This run uses the ASAP7 PDK with modified .lib files. The gates' delay, capacitance and power values were changed, so the results differ from those of the original ASAP7. The other PDK files (.lef, .gds, wire RC) are unchanged.

==> src/rtl/mem_stage.sv <==
// -----------------------------------------------------------------------------
// mem_stage
//   MEM pipeline stage. It talks to data memory through a req/ack handshake,
//   freezes the upstream pipeline while an access is outstanding, resolves
//   branches, and drives the MEM/WB pipeline register.
//
//   State table:
//     IDLE | no access outstanding; a memory op at the inputs launches one
//     REQ  | dmem_req held with stable addr/wdata/we until dmem_ack
//     DONE | read data captured; the op retires into MEM/WB this cycle
//
//   Optional feature macro: MEM_ALIGN_CHECK_EN
//     When defined, memory ops with result_in[2:0] != 0 issue no request,
//     retire with wb_reg_write=0, and flag misaligned for one MEM/WB cycle.
//     When undefined, addresses are issued as-is and misaligned is tied 0.
//
//   Ports:
//     clock, reset           rising-edge clock, synchronous active-high reset
//     adder_in ... reg_write_in  EX/MEM inputs (branch target, ALU result /
//                            address, store data, rd, control bits)
//     dmem_req/we/addr/wdata data-memory request (registered)
//     dmem_rdata, dmem_ack   data-memory response
//     pc_src, branch_target  branch taken and its target
//     flush_out              flush IF/ID, ID/EX, EX/MEM on a taken branch
//     stall                  freeze PC, IF/ID, ID/EX, EX/MEM
//     wb_*                   MEM/WB register outputs
//     misaligned             alignment fault flag (MEM/WB timing)
// -----------------------------------------------------------------------------
module mem_stage (
    input  logic        clock,
    input  logic        reset,
    input  logic [63:0] adder_in,
    input  logic [63:0] result_in,
    input  logic [63:0] write_data_in,
    input  logic [4:0]  rd_in,
    input  logic        branch_in,
    input  logic        zero_in,
    input  logic        mem_read_in,
    input  logic        mem_write_in,
    input  logic        mem_to_reg_in,
    input  logic        reg_write_in,
    output logic        dmem_req,
    output logic        dmem_we,
    output logic [63:0] dmem_addr,
    output logic [63:0] dmem_wdata,
    input  logic [63:0] dmem_rdata,
    input  logic        dmem_ack,
    output logic        pc_src,
    output logic [63:0] branch_target,
    output logic        flush_out,
    output logic        stall,
    output logic [63:0] wb_read_data,
    output logic [63:0] wb_result,
    output logic [4:0]  wb_rd,
    output logic        wb_mem_to_reg,
    output logic        wb_reg_write,
    output logic        wb_valid,
    output logic        misaligned
);

    typedef enum logic [1:0] {
        IDLE = 2'd0,
        REQ  = 2'd1,
        DONE = 2'd2
    } state_t;

    state_t      state;
    logic [63:0] rdata_cap;
    logic        mem_op;
    logic        misalign;
    logic        issue_op;

    assign mem_op = mem_read_in | mem_write_in;

`ifdef MEM_ALIGN_CHECK_EN
    assign misalign = mem_op & (result_in[2:0] != 3'b000);
`else
    assign misalign = 1'b0;
`endif

    // A misaligned op behaves like a non-memory op: no request, no stall.
    assign issue_op = mem_op & ~misalign;

    // In DONE the retiring op is still at the inputs; it must not stall
    // again or it would never leave the stage.
    assign stall         = ((state == IDLE) & issue_op) | (state == REQ);
    assign pc_src        = branch_in & zero_in & ~stall;
    assign flush_out     = pc_src;
    assign branch_target = adder_in;

    always_ff @(posedge clock) begin
        if (reset) begin
            state      <= IDLE;
            dmem_req   <= 1'b0;
            dmem_we    <= 1'b0;
            dmem_addr  <= 64'd0;
            dmem_wdata <= 64'd0;
            rdata_cap  <= 64'd0;
        end else begin
            case (state)
                IDLE: begin
                    if (issue_op) begin
                        state      <= REQ;
                        dmem_req   <= 1'b1;
                        dmem_we    <= mem_write_in;
                        dmem_addr  <= result_in;
                        dmem_wdata <= write_data_in;
                    end
                end
                REQ: begin
                    if (dmem_ack) begin
                        state     <= DONE;
                        dmem_req  <= 1'b0;
                        dmem_we   <= 1'b0;
                        rdata_cap <= dmem_rdata;
                    end
                end
                DONE: begin
                    state <= IDLE;
                end
                default: begin
                    state    <= IDLE;
                    dmem_req <= 1'b0;
                    dmem_we  <= 1'b0;
                end
            endcase
        end
    end

    // MEM/WB register: bubble while stalled, otherwise the current op.
    always_ff @(posedge clock) begin
        if (reset || stall) begin
            wb_read_data  <= 64'd0;
            wb_result     <= 64'd0;
            wb_rd         <= 5'd0;
            wb_mem_to_reg <= 1'b0;
            wb_reg_write  <= 1'b0;
            wb_valid      <= 1'b0;
            misaligned    <= 1'b0;
        end else begin
            wb_read_data  <= (state == DONE) ? rdata_cap : 64'd0;
            wb_result     <= result_in;
            wb_rd         <= rd_in;
            wb_mem_to_reg <= mem_to_reg_in;
            wb_reg_write  <= reg_write_in & ~misalign;
            wb_valid      <= 1'b1;
            misaligned    <= misalign;
        end
    end

endmodule

==> config.mk <==
export PLATFORM = asap7
export DESIGN_NAME = mem_stage
export DESIGN_NICKNAME = d
export VERILOG_FILES = /design/src/rtl/mem_stage.sv
export SDC_FILE = /design/constraint.sdc
export NUM_CORES = 1
export LEC_CHECK = 0
export CAP_MARGIN = 20
export CORE_MARGIN = 0.5
export CORE_UTILIZATION = 45
export CORNER = WC
export DETAILED_ROUTE_END_ITERATION = 10
export DONT_BUFFER_PORTS = 1
export GPL_TIMING_DRIVEN = 0
export PLACE_DENSITY = 0.66
export SETUP_SLACK_MARGIN = 40.0
export SYNTH_ARGS = -nofsm -noshare
export SYNTH_HDL_FRONTEND = slang
export SYNTH_SLANG_ARGS = --single-unit
export WC_NLDM_LIB_FILES = /design/modified/asap7sc7p5t_AO_RVT_SS_nldm_211120.lib /design/modified/asap7sc7p5t_INVBUF_RVT_SS_nldm_220122.lib /design/modified/asap7sc7p5t_OA_RVT_SS_nldm_211120.lib /design/modified/asap7sc7p5t_SIMPLE_RVT_SS_nldm_211120.lib /design/modified/asap7sc7p5t_SEQ_RVT_SS_nldm_220123.lib
==> constraint.sdc <==
# times in ps, capacitances in fF
create_clock -name clock -period 450 [get_ports clock]
set_input_delay 45 -clock clock [delete_from_list [all_inputs] [get_ports clock]]
set_output_delay 45 -clock clock [all_outputs]
set_load 2 [all_outputs]
==> asap7_excerpts/config.mk <==
# Some lines of asap7/config.mk
# A value set with ?= is a default, which the design's own settings replace.
export DONT_USE_CELLS          = *x1p*_ASAP7* *xp*_ASAP7*
export DONT_USE_CELLS          += SDF* ICG*
export IO_PLACER_H             ?= M4
export IO_PLACER_V             ?= M5
export PLACE_DENSITY ?= 0.60
export MIN_ROUTING_LAYER       ?= M2
export MIN_CLK_ROUTING_LAYER   ?= M4
export MAX_ROUTING_LAYER       ?= M7
==> asap7_excerpts/tech.lef <==
# Some lines of asap7/lef/asap7_tech_1x_201209.lef
LAYER M1
  TYPE ROUTING ;
  DIRECTION VERTICAL ;
  PITCH 0.036 ;
  WIDTH 0.018 ;
END M1
LAYER M2
  TYPE ROUTING ;
  DIRECTION HORIZONTAL ;
  WIDTH 0.018 ;
  PITCH 0.045 0.036 ;
END M2
LAYER M3
  TYPE ROUTING ;
  DIRECTION VERTICAL ;
  PITCH 0.036 ;
  WIDTH 0.018 ;
END M3
LAYER M4
  TYPE ROUTING ;
  DIRECTION HORIZONTAL ;
  PITCH 0.048 ;
  WIDTH 0.024 ;
END M4
LAYER M5
  TYPE ROUTING ;
  DIRECTION VERTICAL ;
  PITCH 0.048 ;
  WIDTH 0.024 ;
END M5
LAYER M6
  TYPE ROUTING ;
  DIRECTION HORIZONTAL ;
  PITCH 0.064 ;
  WIDTH 0.032 ;
END M6
LAYER M7
  TYPE ROUTING ;
  DIRECTION VERTICAL ;
  PITCH 0.064 ;
  WIDTH 0.032 ;
  TYPE ROUTING ;
  DIRECTION VERTICAL ;
END M7
# Some lines of asap7/lef/asap7sc7p5t_28_R_1x_220121a.lef
SITE asap7sc7p5t
  CLASS CORE ;
  SIZE 0.054 BY 0.270 ;
END asap7sc7p5t
==> asap7_excerpts/setRC.tcl <==
# Some lines of asap7/setRC.tcl
# Resistance in kohm and capacitance in fF, per um of wire. Final timing uses extracted values instead.
set_layer_rc -layer M2 -resistance 4.62311E-02 -capacitance 1.84542E-01
set_layer_rc -layer M3 -resistance 3.63251E-02 -capacitance 1.53955E-01
set_layer_rc -layer M4 -resistance 2.03083E-02 -capacitance 1.89434E-01
set_layer_rc -layer M5 -resistance 1.93005E-02 -capacitance 1.71593E-01
set_layer_rc -layer M6 -resistance 1.18619E-02 -capacitance 1.76146E-01
set_layer_rc -layer M7 -resistance 1.25311E-02 -capacitance 1.47030E-01
set_wire_rc -signal -resistance 3.23151E-02 -capacitance 1.73323E-01
set_wire_rc -clock -resistance 5.13971E-02 -capacitance 1.44549E-01
==> asap7_excerpts/modified/cells.lib <==
/* modified .lib (not the original values) */
/* An excerpt, not the whole library; the values are the modified ones that the flow read. It holds,
   for a selection of cell families, the type with the most instances after synthesis of the first
   run. Some cells of the worst setup path after layout of the first run are included. Delay tables
   are given for some arcs of that path, cut to the rows and columns near its slews and loads. Where
   several tables fit an arc's edges, the slowest sets its delay; tables that set no delay on this
   path are left out. The other tables are samples, cut to their first index points. All files have
   the units and conditions of the first. Everything else is left out. */
/* /design/modified/asap7sc7p5t_AO_RVT_SS_nldm_211120.lib (modified) */
library (asap7sc7p5t_AO_RVT_SS_nldm_211120) {
  delay_model : table_lookup;
  capacitive_load_unit (1,ff);
  leakage_power_unit : "1pW";
  time_unit : "1ps";
  voltage_unit : "1V";
  input_threshold_pct_fall : 50;
  input_threshold_pct_rise : 50;
  nom_voltage : 0.63;
  output_threshold_pct_fall : 50;
  output_threshold_pct_rise : 50;
  slew_lower_threshold_pct_fall : 10;
  slew_lower_threshold_pct_rise : 10;
  slew_upper_threshold_pct_fall : 90;
  slew_upper_threshold_pct_rise : 90;
  lu_table_template (delay_template_7x7_x1) {
    variable_1 : input_net_transition;
    variable_2 : total_output_net_capacitance;
  }
  cell (AO21x1_ASAP7_75t_R) {
    area : 0.08748;
    pin (Y) {
      direction : output;
      function : "(A1 * A2) + (B)";
      timing () {
        related_pin : "B";
        timing_sense : positive_unate;
        timing_type : combinational;
        when : "(!A1 * A2)";
        cell_fall (delay_template_7x7_x1) {
          index_1 ("10, 20, 40");
          index_2 ("0.72, 1.44");
          values ( \
            "32.2309, 36.8063", \
            "34.5517, 39.1385", \
            "39.2113, 43.8005" \
          );
        }
      }
    }
    pin (A1) {
      direction : input;
      capacitance : 0.432185;
    }
    pin (A2) {
      direction : input;
      capacitance : 0.443732;
    }
    pin (B) {
      direction : input;
      capacitance : 0.444478;
    }
  }
  cell (AO32x1_ASAP7_75t_R) {
    area : 0.11664;
    leakage_power () {
      value : 1650.74;
    }
    pin (Y) {
      direction : output;
      function : "(A1 * A2 * A3) + (B1 * B2)";
    }
    pin (A1) {
      direction : input;
      capacitance : 0.392262;
    }
    pin (A2) {
      direction : input;
      capacitance : 0.321597;
    }
    pin (A3) {
      direction : input;
      capacitance : 0.362169;
    }
    pin (B1) {
      direction : input;
      capacitance : 0.348929;
    }
    pin (B2) {
      direction : input;
      capacitance : 0.313399;
    }
  }
}
/* /design/modified/asap7sc7p5t_INVBUF_RVT_SS_nldm_220122.lib (modified) */
library (asap7sc7p5t_INVBUF_RVT_SS_nldm_211120) {
  lu_table_template (delay_template_7x7_x1) {
    variable_1 : input_net_transition;
    variable_2 : total_output_net_capacitance;
  }
  power_lut_template (power_template_7x7_x1) {
    variable_1 : input_transition_time;
    variable_2 : total_output_net_capacitance;
  }
  cell (BUFx2_ASAP7_75t_R) {
    area : 0.0729;
    leakage_power () {
      value : 1810.46;
    }
    pin (Y) {
      direction : output;
      function : "A";
    }
    pin (A) {
      direction : input;
      capacitance : 0.63819;
    }
  }
  cell (BUFx6f_ASAP7_75t_R) {
    area : 0.1458;
    pin (Y) {
      direction : output;
      function : "A";
      timing () {
        related_pin : "A";
        timing_sense : positive_unate;
        timing_type : combinational;
        cell_rise (delay_template_7x7_x1) {
          index_1 ("10, 20");
          index_2 ("2.88, 5.76, 11.52");
          values ( \
            "23.5572, 27.6021, 34.5997", \
            "27.3948, 31.3388, 38.3356" \
          );
        }
        cell_fall (delay_template_7x7_x1) {
          index_1 ("10, 20, 40, 80");
          index_2 ("5.76, 11.52");
          values ( \
            "30.0753, 35.9381", \
            "33.8021, 39.73", \
            "41.051, 46.9478", \
            "51.9585, 58.2072" \
          );
        }
      }
    }
    pin (A) {
      direction : input;
      capacitance : 1.41024;
    }
  }
  cell (INVx1_ASAP7_75t_R) {
    area : 0.04374;
    leakage_power () {
      value : 841.518;
    }
    pin (Y) {
      direction : output;
      function : "!A";
      internal_power () {
        related_pin : "A";
        rise_power (power_template_7x7_x1) {
          index_1 ("5, 10");
          index_2 ("0.72, 1.44");
          values ( \
            "0.113137, 0.114883", \
            "0.109902, 0.112392" \
          );
        }
      }
    }
    pin (A) {
      direction : input;
      capacitance : 0.561403;
    }
  }
  cell (INVx2_ASAP7_75t_R) {
    area : 0.05832;
    pin (Y) {
      direction : output;
      function : "!A";
      timing () {
        related_pin : "A";
        timing_sense : negative_unate;
        timing_type : combinational;
        cell_rise (delay_template_7x7_x1) {
          index_1 ("20, 40");
          index_2 ("1.44, 2.88, 5.76");
          values ( \
            "11.1111, 14.9293, 22.0749", \
            "14.7099, 20.053, 27.8467" \
          );
        }
      }
    }
    pin (A) {
      direction : input;
      capacitance : 1.07608;
    }
  }
}
/* /design/modified/asap7sc7p5t_OA_RVT_SS_nldm_211120.lib (modified) */
library (asap7sc7p5t_OA_RVT_SS_nldm_211120) {
  lu_table_template (delay_template_7x7_x1) {
    variable_1 : input_net_transition;
    variable_2 : total_output_net_capacitance;
  }
  power_lut_template (power_template_7x7_x1) {
    variable_1 : input_transition_time;
    variable_2 : total_output_net_capacitance;
  }
  cell (OA211x2_ASAP7_75t_R) {
    area : 0.11664;
    leakage_power () {
      value : 2603.88;
    }
    pin (Y) {
      direction : output;
      function : "(A1 * B * C) + (A2 * B * C)";
      timing () {
        related_pin : "B";
        timing_sense : positive_unate;
        timing_type : combinational;
        when : "(A1 * A2 * C)";
        cell_fall (delay_template_7x7_x1) {
          index_1 ("40, 80");
          index_2 ("1.44, 2.88");
          values ( \
            "56.1984, 61.6085", \
            "69.4236, 74.6907" \
          );
        }
      }
      internal_power () {
        related_pin : "C";
        when : "(!A1 * A2 * B)";
        rise_power (power_template_7x7_x1) {
          index_1 ("5, 10");
          index_2 ("1.44, 2.88");
          values ( \
            "0.167277, 0.17166", \
            "0.16649, 0.170887" \
          );
        }
      }
    }
    pin (A1) {
      direction : input;
      capacitance : 0.493245;
    }
    pin (A2) {
      direction : input;
      capacitance : 0.524729;
    }
    pin (B) {
      direction : input;
      capacitance : 0.397787;
    }
    pin (C) {
      direction : input;
      capacitance : 0.40892;
    }
  }
}
/* /design/modified/asap7sc7p5t_SIMPLE_RVT_SS_nldm_211120.lib (modified) */
library (asap7sc7p5t_SIMPLE_RVT_SS_nldm_211120) {
  lu_table_template (delay_template_7x7_x1) {
    variable_1 : input_net_transition;
    variable_2 : total_output_net_capacitance;
  }
  cell (AND2x2_ASAP7_75t_R) {
    area : 0.08748;
    leakage_power () {
      value : 1874.52;
    }
    pin (Y) {
      direction : output;
      function : "(A * B)";
    }
    pin (A) {
      direction : input;
      capacitance : 0.393796;
    }
    pin (B) {
      direction : input;
      capacitance : 0.431541;
    }
  }
  cell (AND3x4_ASAP7_75t_R) {
    area : 0.20412;
    pin (Y) {
      direction : output;
      function : "(A * B * C)";
      timing () {
        related_pin : "A";
        timing_sense : positive_unate;
        timing_type : combinational;
        cell_rise (delay_template_7x7_x1) {
          index_1 ("10, 20");
          index_2 ("2.88, 5.76, 11.52");
          values ( \
            "21.1799, 24.8633, 31.0597", \
            "22.7949, 26.4722, 32.6239" \
          );
        }
      }
    }
    pin (A) {
      direction : input;
      capacitance : 0.818093;
    }
    pin (B) {
      direction : input;
      capacitance : 0.781123;
    }
    pin (C) {
      direction : input;
      capacitance : 0.809161;
    }
  }
  cell (NAND2x1_ASAP7_75t_R) {
    area : 0.08748;
    leakage_power () {
      value : 693.532;
    }
    pin (Y) {
      direction : output;
      function : "(!A) + (!B)";
      timing () {
        related_pin : "A";
        timing_sense : negative_unate;
        timing_type : combinational;
        cell_rise (delay_template_7x7_x1) {
          index_1 ("5, 10");
          index_2 ("0.72, 1.44");
          values ( \
            "13.4356, 17.6959", \
            "14.9114, 19.2082" \
          );
        }
      }
    }
    pin (A) {
      direction : input;
      capacitance : 0.878654;
    }
    pin (B) {
      direction : input;
      capacitance : 0.878222;
    }
  }
  cell (NOR2x1_ASAP7_75t_R) {
    area : 0.08748;
    leakage_power () {
      value : 1311.95;
    }
    pin (Y) {
      direction : output;
      function : "(!A * !B)";
      timing () {
        related_pin : "A";
        timing_sense : negative_unate;
        timing_type : combinational;
        cell_rise (delay_template_7x7_x1) {
          index_1 ("5, 10, 20");
          index_2 ("0.72, 1.44, 2.88");
          values ( \
            "15.0603, 20.0824, 30.017", \
            "16.8229, 21.8823, 31.8577", \
            "19.8744, 24.9715, 35.0077" \
          );
        }
      }
    }
    pin (A) {
      direction : input;
      capacitance : 1.16585;
    }
    pin (B) {
      direction : input;
      capacitance : 1.18501;
    }
  }
  cell (OR2x2_ASAP7_75t_R) {
    area : 0.08748;
    leakage_power () {
      value : 1818.61;
    }
    pin (Y) {
      direction : output;
      function : "(A) + (B)";
      timing () {
        related_pin : "A";
        timing_sense : positive_unate;
        timing_type : combinational;
        cell_rise (delay_template_7x7_x1) {
          index_1 ("5, 10, 20");
          index_2 ("1.44, 2.88");
          values ( \
            "23.5892, 28.3874", \
            "25.292, 30.0857", \
            "28.5185, 33.2999" \
          );
        }
      }
    }
    pin (A) {
      direction : input;
      capacitance : 0.430461;
    }
    pin (B) {
      direction : input;
      capacitance : 0.443007;
    }
  }
  cell (TIELOx1_ASAP7_75t_R) {
    area : 0.04374;
    leakage_power () {
      value : 1.51943;
    }
    pin (L) {
      direction : output;
      function : "0";
    }
  }
}
/* /design/modified/asap7sc7p5t_SEQ_RVT_SS_nldm_220123.lib (modified) */
library (asap7sc7p5t_SEQ_RVT_SS_nldm_220123) {
  lu_table_template (delay_template_7x7) {
    variable_1 : input_net_transition;
    variable_2 : total_output_net_capacitance;
  }
  power_lut_template (passive_power_template_7x1) {
    variable_1 : input_transition_time;
  }
  cell (DFFHQNx1_ASAP7_75t_R) {
    area : 0.2916;
    leakage_power () {
      value : 3368.62;
    }
    pin (QN) {
      direction : output;
      function : "IQN";
      timing () {
        related_pin : "CLK";
        timing_sense : non_unate;
        timing_type : rising_edge;
        cell_fall (delay_template_7x7) {
          index_1 ("10, 20, 40, 80");
          index_2 ("1.44, 2.88, 5.76");
          values ( \
            "85.3849, 99.5232, 120.092", \
            "89.2932, 103.421, 123.998", \
            "96.667, 110.798, 131.379", \
            "108.148, 122.273, 142.852" \
          );
        }
      }
    }
    pin (CLK) {
      direction : input;
      capacitance : 0.535966;
      internal_power () {
        when : "(!D * !QN)";
        fall_power (passive_power_template_7x1) {
          index_1 ("5, 10, 20");
          values ( \
            "0.537049, 0.534547, 0.529671" \
          );
        }
      }
    }
    pin (D) {
      direction : input;
      capacitance : 0.629671;
    }
    ff (IQN,IQNN) {
      clocked_on : "CLK";
      next_state : "!D";
    }
  }
}
# results with the modified .lib
# [Use of the excerpt's cells after synthesis of the first run]
[synth_cell_usage] cell="DFFHQNx1" count=332 area_um2=96.811
[synth_cell_usage] cell="INVx1" count=271 area_um2=11.854
[synth_cell_usage] cell="OA211x2" count=193 area_um2=22.512
[synth_cell_usage] cell="BUFx2" count=131 area_um2=9.550
[synth_cell_usage] cell="OR2x2" count=128 area_um2=11.197
[synth_cell_usage] cell="AND2x2" count=72 area_um2=6.299
[synth_cell_usage] cell="NOR2x1" count=66 area_um2=5.774
[synth_cell_usage] cell="NAND2x1" count=64 area_um2=5.599
[synth_cell_usage] cell="BUFx6f" count=1 area_um2=0.146
[synth_cell_usage] cell="AO32x1" count=1 area_um2=0.117
[synth_cell_usage] cell="AO21x1" count=1 area_um2=0.087
[synth_cell_usage] cell="TIELOx1" count=1 area_um2=0.044
[synth_cell_usage] cell="other types (8)" count=24 area_um2=2.333
[synth_cell_usage] cell="all cells" count=1285 area_um2=172.321

# [Worst setup path after layout of the first run, arc by arc]
# Loads are pin plus wire capacitance. Wire resistance can move a delay away from a plain table lookup.
[layout_path_start] path_kind="reg-to-output" launch_clk_at_ps=159.9
[layout_path_arcs] cell="DFFHQNx1" pins="CLK to QN" edge_in_out="rise to fall" input_wire_delay_ps=0.0 input_transition_ps=27.2 load_cap_fF=3.52 arc_delay_ps=110.5
[layout_path_arcs] cell="OA211x2" pins="B to Y" edge_in_out="fall to fall" input_wire_delay_ps=0.3 input_transition_ps=67.0 load_cap_fF=1.32 arc_delay_ps=64.7
[layout_path_arcs] cell="AO21x1" pins="B to Y" edge_in_out="fall to fall" input_wire_delay_ps=0.1 input_transition_ps=20.4 load_cap_fF=1.43 arc_delay_ps=39.2
[layout_path_arcs] cell="BUFx6f" pins="A to Y" edge_in_out="fall to fall" input_wire_delay_ps=0.1 input_transition_ps=23.2 load_cap_fF=7.09 arc_delay_ps=35.9
[layout_path_arcs] cell="INVx2" pins="A to Y" edge_in_out="fall to rise" input_wire_delay_ps=1.5 input_transition_ps=21.5 load_cap_fF=1.06 arc_delay_ps=10.3
[layout_path_arcs] cell="AND3x4" pins="A to Y" edge_in_out="rise to rise" input_wire_delay_ps=0.1 input_transition_ps=10.6 load_cap_fF=3.64 arc_delay_ps=22.2
[layout_path_arcs] cell="BUFx6f" pins="A to Y" edge_in_out="rise to rise" input_wire_delay_ps=0.2 input_transition_ps=14.1 load_cap_fF=2.12 arc_delay_ps=24.0
[layout_capture] arrival_ps=469.0 required_ps=405.0 setup_slack_ps=-64.0

# results with the modified .lib
==> results by group, run 1 <==
Run status
  – Status: finished with violations
  – Failing checks: hold timing, setup timing

Worst setup path
  – Critical path required time: 405 ps
  – Largest fanout on the critical path: 6
  – CP Capture Type: output port
  – Crit path DAT: 469 ps
  – Crit Path Class: reg -> out
  – Nature of the critical path startpoint: register

Synth
  – Distinct cells, synth: 20
  – Most common cell in the netlist: DFFHQNx1
  – Synth warn: 1
  – Syn Inst Count: 1285
  – Synthesized cell area: 172 um2
  – Async SR Flop Fraction: 0%
  – Post-Syn Nets: 1555
  – Yosys top cell area share: 56.2%
  – Prevailing post-synth register cell: DFFHQNx1
  – Part of the Yosys area used for sequential elements: 56.2%
  – Top post-synthesis cells by area: DFFHQNx1, OA211x2, INVx1
  – FF+latch count, synth: 332
  – Avg Inst Size Synth: 0.134 um2
  – Post-synth top cells: DFFHQNx1, INVx1, OA211x2, BUFx2, OR2x2
  – Yosys top cell by area: DFFHQNx1

Min path
  – Worst min path class: in -> reg

Place
  – Port Buffer Count: 0
  – Worst slack, placed: 30.2 ps
  – Placed Cells: 1429
  – Final RePlAce weighted congestion: 0.609
  – Hpwl dp: 2900 um

Clock tree
  – Worst-skew pair later-pin latency: 160 ps
  – Clk buf depth: 3
  – Cts bufs inserted: 37
  – H-tree levels: 2
  – CTS root buffer: BUFx4
  – CTS tree: done
  – Num Clock Sinks: 332
  – Clk slew on worst S/H paths: 28 ps

STA
  – Final worst slack: -64.0 ps
  – Setup violators final: 3
  – Final Max Tran Viols: 0
  – Clock Skew: 13.2 ps
  – Rel. slew slack: 71.7%
  – Hold slack: -71.3 ps
  – Fin. Hold Viols: 210
  – RSZ-0062 raised after global routing: yes
  – F_max: 1950 MHz
  – Minimum clock period: 514 ps
  – Worst Tran Pin Value: 90.6 ps
  – Final Cycle Share: 114%

Routing
  – 1st-iter DRT viols: 249
  – Final wirelength: 4950 um
  – Vias post-DR: 14.1k
  – Drt via density: 6.52
  – First-pass DRT Iterations: 4
  – Post-DRT Antenna Nets: 0
  – Wire per inst: 2.28 um
  – Drt drc: 0

Floorplanning
  – DIE AREA: 423 um2
  – FP Rows: 72
  – Die width: 20.6 um
  – IO Count: 604
  – Starting Density: 45.5%
  – Die height: 20.6 um
  – Core ar.: 379 um2

Final layout
  – Fraction of layout cells with a size suffix above 1: 62.7%
  – Footprint of the multi-input gates: 56.9 um2
  – Fillers: 1434
  – # diodes: 0
  – Synth-to-layout area growth: 39.7%
  – Non-Filler Instances: 2167
  – # nets final: 2272
  – Sequential cell area: 96.8 um2

Power
  – Sw frac: 25.0%
  – Sequential Power Share: 51.4%
  – Leakage Power: 3.06 uW
  – Clock network power share: 27.5%
  – Comb power frac: 21.1%
  – Maximum vdd drop: 2.60 mV
  – Switching Power: 448 uW
  – Cell-internal power: 1340 uW
  – Pwr/cell area: 7450 nW/um2

Global route
  – Largest net degree at the start of global routing: 13
  – GR Util All Layers: 11.4%
  – Vias in the first global route: 11.9k
  – First-pass GRT wire length: 6180 um
  – Overflow after GRT: 0

Flow run
  – # Max-Cap Violations: 0
==> worst paths after layout <==
path / endpoint / start / slack [ps] / cells after the start
worst max-delay path: pc_src / state[1] / -64 / 6
worst min-delay path: dmem_wdata[25] / write_data_in[25] / -71 / 2
worst min register to register: wb_read_data[2] / rdata_cap[2] / 87 / 1
worst max register to register: wb_result[47] / state[1] / 21 / 8
==> cell families after synthesis <==
kind of cell    share of synthesized area (%)
buf+inv                                  13.2
simple gates                             17.1
flops                                    56.2
compound gates                           13.4
other cells                            0.0254
==> cell usage in the layout, fill, tap and decap left out, types with 2 or more instances in the layout <==
| cell type | n |
|---|---|
| BUFx2 | 773 |
| DFFHQNx1 | 332 |
| INVx1 | 285 |
| OA211x2 | 193 |
| OR2x2 | 128 |
| AND2x4 | 71 |
| NOR2x1 | 66 |
| NAND2x1 | 64 |
| BUFx8 | 32 |
| BUFx3 | 22 |
| BUFx6f | 18 |
| BUFx12f | 9 |
| INVx2 | 6 |
| BUFx4 | 5 |
| OA21x2 | 3 |
| INVx4 | 3 |
| BUFx4f | 2 |
| OR3x1 | 2 |
==> per-layer routing <==
layer	vias to the layer above	global-route usage, %	routed length [um]
M1	5288	-	-
M2	7058	23.2	1540
M3	1351	21.1	2380
M4	428	7.72	752
M5	4	4.26	278
M6	0	0	0
M7	-	0	0
==> power by group through the flow <==
stage | clock network [uW] | logic (uW) | registers (uW)
after floorplan | 0 | 225 | 946
after global placement | 0 | 250 | 948
after detailed placement | 0 | 252 | 948
after CTS | 492 | 310 | 920
after global routing | 518 | 391 | 923
final | 492 | 379 | 921
==> cell type report <==
| cell class | instances | share of cell area [%] |
|---|---|---|
| Clock inverter | 23 | 0.503 |
| Inverter | 271 | 4.93 |
| Tap cell | 144 | 1.74 |
| Timing Repair Buffer | 678 | 21.2 |
| Tie cell | 1 | 0.0182 |
| Sequential cell | 332 | 40.2 |
| Buffer | 146 | 5.19 |
| Clock buffer | 37 | 2.54 |
| Multi-Input combinational cell | 535 | 23.7 |
==> worst max-delay path, stage by stage, from the launching register on <==
cell and delay (ps):
DFFHQNx1 111, OA211x2 65, AO21x1 39, BUFx6f 36, INVx2 10, AND3x4 22, BUFx6f 24
==> metrics by stage <==
step	power [uW]	util (%)	area (um2)	setup TNS, ps	hold WS (ps)
after CTS	1720	55.6	211	-143	-109
after floorplan	1170	-	172	0	43.1
final	1790	63.5	241	-111	-71.3
after detailed placement	1200	46.6	177	0	43.3
after global placement	1200	46.6	177	0	43.2
after global routing	1830	63.5	241	-187	-87.6
==> timing repair <==
action / in CTS / in global routing
hold buffers: 299 / 362
gates resized for setup: 108 / 46
endpoints found under the hold margin: 271 / 270
setup buffers: 2 / 7
cloned: 1 / 7
setup endpoints to repair: 162 / 197
pin swaps: 73 / 39
No activity file was read; power rests on OpenSTA's default activity.
==> run 2, diff against run 1 <==
--- a/config.mk
+++ b/config.mk
@@ -11,7 +11,6 @@
 export CORNER = WC
 export DETAILED_ROUTE_END_ITERATION = 10
 export DONT_BUFFER_PORTS = 1
-export GPL_TIMING_DRIVEN = 0
 export PLACE_DENSITY = 0.66
 export SETUP_SLACK_MARGIN = 40.0
 export SYNTH_ARGS = -nofsm -noshare
==> constraint.sdc (replaced) <==
# times in ps, capacitances in fF
create_clock -name clock -period 480 [get_ports clock]
set_input_delay 48 -clock clock [delete_from_list [all_inputs] [get_ports clock]]
set_output_delay 48 -clock clock [all_outputs]
set_load 2 [all_outputs]
# results with the modified .lib
==> results by group, run 2 (synthesized netlist as in run 1, its figures left out) <==
Clock tree
  – Worst-skew pair later-pin latency: 164 ps (+5 ps)
  – H-tree levels: 2 (unchanged)
  – Clk slew on worst S/H paths: 28 ps (about the same)
  – CTS tree: done
  – Num Clock Sinks: 332 (unchanged)
  – CTS root buffer: BUFx4
  – Clk buf depth: 3 (unchanged)
  – Cts bufs inserted: 38 (+2.7%)

Run status
  – Status: finished with violations
  – Failing checks: hold timing

Routing
  – Post-route M2 wirelength: 1320 um (-14%)
  – Wire per inst: 2.12 um (-7.2%)
  – Post-DRT Antenna Nets: 0 (unchanged)
  – First-pass DRT Iterations: 4 (unchanged)
  – Final wirelength: 4200 um (-15%)
  – Vias post-DR: 13.0k (-7.9%)
  – 1st-iter DRT viols: 221 (-11%)
  – M3 routed WL: 1960 um (-18%)
  – Drt via density: 6.57 (+0.80%)
  – Wire length on M4: 639 um (-15%)
  – Drt drc: 0 (unchanged)

Power
  – Comb power frac: 18.3% (-2.8 points)
  – Sw frac: 24.6% (-0.41 points)
  – Cell-internal power: 1260 uW (-6.4%)
  – Switching Power: 410 uW (-8.4%)
  – Pwr/cell area: 7540 nW/um2 (+1.3%)
  – Sequential Power Share: 51.7% (+0.3 points)
  – Clock network power share: 30.0% (+2.5 points)
  – Leakage Power: 2.74 uW (-11%)
  – Maximum vdd drop: 2.46 mV (-5.6%)

Final layout
  – Most common cell after layout, fill and taps aside: BUFx2
  – Finished Cell Area: 221 um2 (-8.1%)
  – Synth-to-layout area growth: 28.4%
  – # nets final: 2076 (-8.6%)
  – Most frequent cells in the layout: BUFx2, DFFHQNx1, INVx1
  – # diodes: 0 (unchanged)
  – Fraction of layout cells with a size suffix above 1: 59.3% (-3.4 points)

Worst setup path
  – Crit Path Class: reg -> out
  – Crit path DAT: 420 ps (-49 ps)
  – Largest fanout on the critical path: 2 (-4)
  – CP Capture Type: output port
  – CP max stage cell: DFFHQNx1
  – Reg2Reg Launch Point: state[0]
  – CP Cell Sequence: OA211x2 > AO21x2 > BUFx6f > INVx3 > AND3x4
  – Register-to-Register Path Depth: 6 (-2)
  – Reg2reg end: dmem_addr[26]
  – Nature of the critical path startpoint: register
  – Critical path required time: 432 ps (+27 ps)
  – Flop2flop setup slack: 36 ps (+15 ps)
  – CP peak stage delay: 90 ps (-21 ps)

STA
  – Hold slack: -73.2 ps (-1.91 ps)
  – Final Max Tran Viols: 0 (unchanged)
  – Minimum clock period: 468 ps
  – F_max: 2140 MHz
  – Worst Tran Pin Value: 226 ps (+136 ps)
  – TNS Setup: 0 ps (+111 ps)
  – RSZ-0062 raised after global routing: yes
  – Clock Skew: 16.3 ps (+3.07 ps)
  – Fin. Hold Viols: 162 (-23%)
  – Setup violators final: 0 (-3)
  – Rel. slew slack: 29.2% (-42 points)
  – Final Cycle Share: 97.6%

Min path
  – End of the worst hold path: rdata_cap[28]
  – Hold depth: 2 (unchanged)
  – Hold Startpoint: dmem_rdata[28]
  – Worst min path class: in -> reg

Floorplanning
  – DIE AREA: 423 um2 (unchanged)
  – FP Rows: 72 (unchanged)
  – IO Count: 604 (unchanged)
  – Starting Density: 45.5% (unchanged)
  – Die width: 20.6 um (unchanged)
  – Core ar.: 379 um2 (unchanged)
  – Die height: 20.6 um (unchanged)

Global route
  – Largest net degree at the start of global routing: 130 (+117)
  – GR Util All Layers: 10.1% (-1.2 points)
  – First-pass GRT wire length: 5550 um (-10%)
  – Vias in the first global route: 10.8k (-9.7%)
  – Overflow after GRT: 0 (unchanged)

Place
  – Port Buffer Count: 0 (unchanged)
  – Placed instance area: 168 um2 (-4.9%)
  – Final RePlAce weighted congestion: 0.586 (-3.8%)
  – Hpwl dp: 2390 um (-17%)

Flow run
  – # Max-Cap Violations: 0 (unchanged)
[run 2: final cells by class]
cell class | count | area (um2)
Fill cell | 1563 | 158
Sequential cell | 332 | 96.8
Multi-Input combinational cell | 535 | 52.8
Timing Repair Buffer | 627 | 47.0
Inverter | 271 | 11.9
Clock buffer | 40 | 6.72
Tap cell | 144 | 4.20
Clock inverter | 29 | 1.78
Tie cell | 1 | 0.0437
[run 2: layer usage]
layer  up-vias  GRT usage (%)  share of wire, %
M1        4904              -                 -
M2        6493           21.4                31
M3        1165           17.8                47
M4         398           6.70                15
M5          42           4.06               5.7
M6           4           1.05              0.88
M7           -              0                 0
[run 2: repair_timing]
action	in CTS	in global routing
pin swaps	2	7
hold buffers	277	331
endpoints found under the setup margin	3	19
resized for setup	6	2
hold endpoints to repair	332	230
setup buffers	4	0
[run 2: critical path, delay by kind of cell (launching register included)]
| kind | cells | cell delay [ps] |
|---|---|---|
| and+or+nand+nor | 1 | 23 |
| DFF | 1 | 90 |
| buffers and inverters | 2 | 42 |
| AOI/OAI and AO/OA | 2 | 104 |
[run 2: power groups by stage]
stage               combinational, uW  clock [uW]  sequential, uW
detailed placement                214           0             889
global placement                  213           0             889
finish                            305         501             863
CTS                               257         504             862
floorplan                         211           0             887
global route                      316         528             864
[run 2: worst max-delay path by stage]
| stage | endpoint | start | slack (ps) |
|---|---|---|---|
| 6_report | pc_src | state[0] | 12 |
| 4_1_cts | pc_src | state[1] | 5 |
| 5_1_grt | pc_src | state[0] | -9 |
| 2_1_floorplan | wb_rd[0] | state[1] | 112 |
| 3_5_place_dp | rdata_cap[5] | state[1] | 88 |
| 3_3_place_gp | rdata_cap[21] | state[1] | 92 |
[run 2: metrics by stage]
step                hold slack, ps  std cells  setup slack [ps]  total power, uW  util [%]
global placement              46.2       1298              92.4             1100      44.3
floorplan                     46.1       1285               112             1100         -
detailed placement            46.3       1298              87.9             1100      44.3
CTS                           -110       1648              4.74             1620      52.0
finish                       -73.2       1979              11.7             1670      58.4
global route                 -90.6       1979             -8.77             1710      58.4
==> run 3, diff against run 2 <==
==> constraint.sdc (replaced) <==
# times in ps, capacitances in fF
create_clock -name clock -period 480 [get_ports clock]
set_input_delay 0 -clock clock [delete_from_list [all_inputs] [get_ports clock]]
set_output_delay 0 -clock clock [all_outputs]
set_load 2 [all_outputs]
# results with the modified .lib
==> results by group, run 3 (synthesized netlist as in run 1, its figures left out) <==
Routing
  – Drt drc: 0 (unchanged)
  – 1st-iter DRT viols: 255 (+15%)
  – Final wirelength: 4120 um (-1.9%)
  – Vias post-DR: 12.9k (-0.82%)
  – Post-DRT Antenna Nets: 0 (unchanged)
  – First-pass DRT Iterations: 4 (unchanged)
  – Drt via density: 6.55 (-0.36%)
  – Wire per inst: 2.09 um (-1.5%)
  – Wire length on M4: 639 um (unchanged)
  – Post-route M2 wirelength: 1290 um (-2.5%)
  – M3 routed WL: 1890 um (-3.7%)

Final layout
  – Fraction of layout cells with a size suffix above 1: 58.9% (-0.42 points)
  – # nets final: 2067 (-0.43%)
  – Most common cell after layout, fill and taps aside: BUFx2
  – # diodes: 0 (unchanged)
  – Synth-to-layout area growth: 27.6%
  – Most frequent cells in the layout: BUFx2, DFFHQNx1, INVx1

Run status
  – Status: finished with violations
  – Failing checks: hold timing

Floorplanning
  – Die width: 20.6 um (unchanged)
  – DIE AREA: 423 um2 (unchanged)
  – FP Rows: 72 (unchanged)
  – Die height: 20.6 um (unchanged)
  – IO Count: 604 (unchanged)
  – Core ar.: 379 um2 (unchanged)
  – Starting Density: 45.5% (unchanged)

STA
  – Final Max Tran Viols: 0 (unchanged)
  – Worst Tran Pin Value: 287 ps (+60.2 ps)
  – Final Cycle Share: 91.1% (-6.5 points)
  – F_max: 2290 MHz (+7.1%)
  – Hold slack: -116 ps (-43.0 ps)
  – Fin. Hold Viols: 293 (+81%)
  – Setup violators final: 0 (unchanged)
  – RSZ-0062 raised after global routing: no
  – Clock Skew: 12.1 ps (-4.17 ps)
  – TNS Setup: 0 ps (unchanged)
  – Rel. slew slack: 10.4% (-19 points)
  – Minimum clock period: 437 ps (-31.2 ps)

Place
  – Final RePlAce weighted congestion: 0.582 (-0.73%)
  – Hpwl dp: 2370 um (-0.91%)
  – Port Buffer Count: 0 (unchanged)

Worst setup path
  – Crit path DAT: 586 ps (+166 ps)
  – Critical path required time: 629 ps (+197 ps)
  – CP Capture Type: register
  – Largest fanout on the critical path: 90 (+88)
  – Nature of the critical path startpoint: register
  – Crit Path Class: reg -> reg

Clock tree
  – Clk buf depth: 3 (unchanged)
  – CTS tree: done
  – Worst-skew pair later-pin latency: 159 ps (-5 ps)
  – Clk slew on worst S/H paths: 28 ps (about the same)
  – Cts bufs inserted: 37 (-2.6%)
  – CTS root buffer: BUFx4
  – H-tree levels: 2 (unchanged)
  – Num Clock Sinks: 332 (unchanged)

Global route
  – First-pass GRT wire length: 5460 um (-1.6%)
  – Largest net degree at the start of global routing: 91 (-30%)
  – GR Util All Layers: 9.90% (-0.24 points)
  – Overflow after GRT: 0 (unchanged)
  – Vias in the first global route: 10.7k (-0.94%)

Power
  – Pwr/cell area: 7520 nW/um2 (-0.30%)
  – Leakage Power: 2.67 uW (-2.4%)
  – Maximum vdd drop: 2.58 mV (+5.3%)
  – Power, Total: 1650 uW (-0.90%)

Min path
  – Worst min path class: in -> reg

Flow run
  – # Max-Cap Violations: 0 (unchanged)
## run 3: cell types whose count changed in the layout (fill, tap and decap cells not counted), sizes merged
cell	change
BUF	-8
INV	-1
## run 3: metal layers
metal  up-vias  track usage (%)  share of wire, %
M1        4886                -                 -
M2        6413             20.8                31
M3        1152             17.1                46
M4         403             6.35                16
M5          42             4.40               6.4
M6           4             1.05              0.90
M7           -                0                 0
## run 3: cell type report
class,count,area [um2]
clock inverter,28,1.56
sequential,332,96.8
tie,1,0.0437
tap,144,4.20
clock buffer,40,6.72
inverter,271,11.9
multi-input combinational,535,52.8
fill,1502,159
timing repair buffer,619,45.9
## run 3: metrics by stage
step,setup WS [ps],util [%],hold WS (ps),instance area (um2),std cells
2_1_floorplan,112,-,-1.90,172,1285
3_3_place_gp,86.1,44.1,-2.05,167,1295
3_5_place_dp,84.6,44.1,-1.75,167,1295
4_1_cts,49.7,51.7,-154,196,1640
5_1_grt,41.2,58.0,-134,220,1970
6_report,42.9,58.0,-116,220,1970
## run 3: path summary, 6_finish.rpt
| kind | startpoint | slack (ps) | end | depth (start not counted) |
|---|---|---|---|---|
| setup / recovery | state[1] | 43 | dmem_addr[38] | 5 |
| hold / removal | write_data_in[58] | -116 | dmem_wdata[58] | 2 |
| setup reg to reg | state[1] | 43 | dmem_addr[38] | 5 |
| hold reg to reg | rdata_cap[58] | 84 | wb_read_data[58] | 1 |
## run 3: where the power goes
group	total, uW	switching [uW]	internal [uW]
logic	299	128	169
clock network	492	256	236
registers	863	18.5	843
total	1650	403	1250
## run 3: worst max-delay path: stages, from the launching register on
cell and delay, ps:
DFFHQNx1 88, OA211x2 63, BUFx6f 48, OR2x2 67, OA211x2 48, BUFx2 33
## run 3: timing repair
item                                    in CTS  in global routing
resized for setup                            1                  3
endpoints found under the hold margin      332                329
setup buffers                                2                  0
hold buffers                               275                330
endpoints found under the setup margin       2                  2
pin swaps                                    0                  1
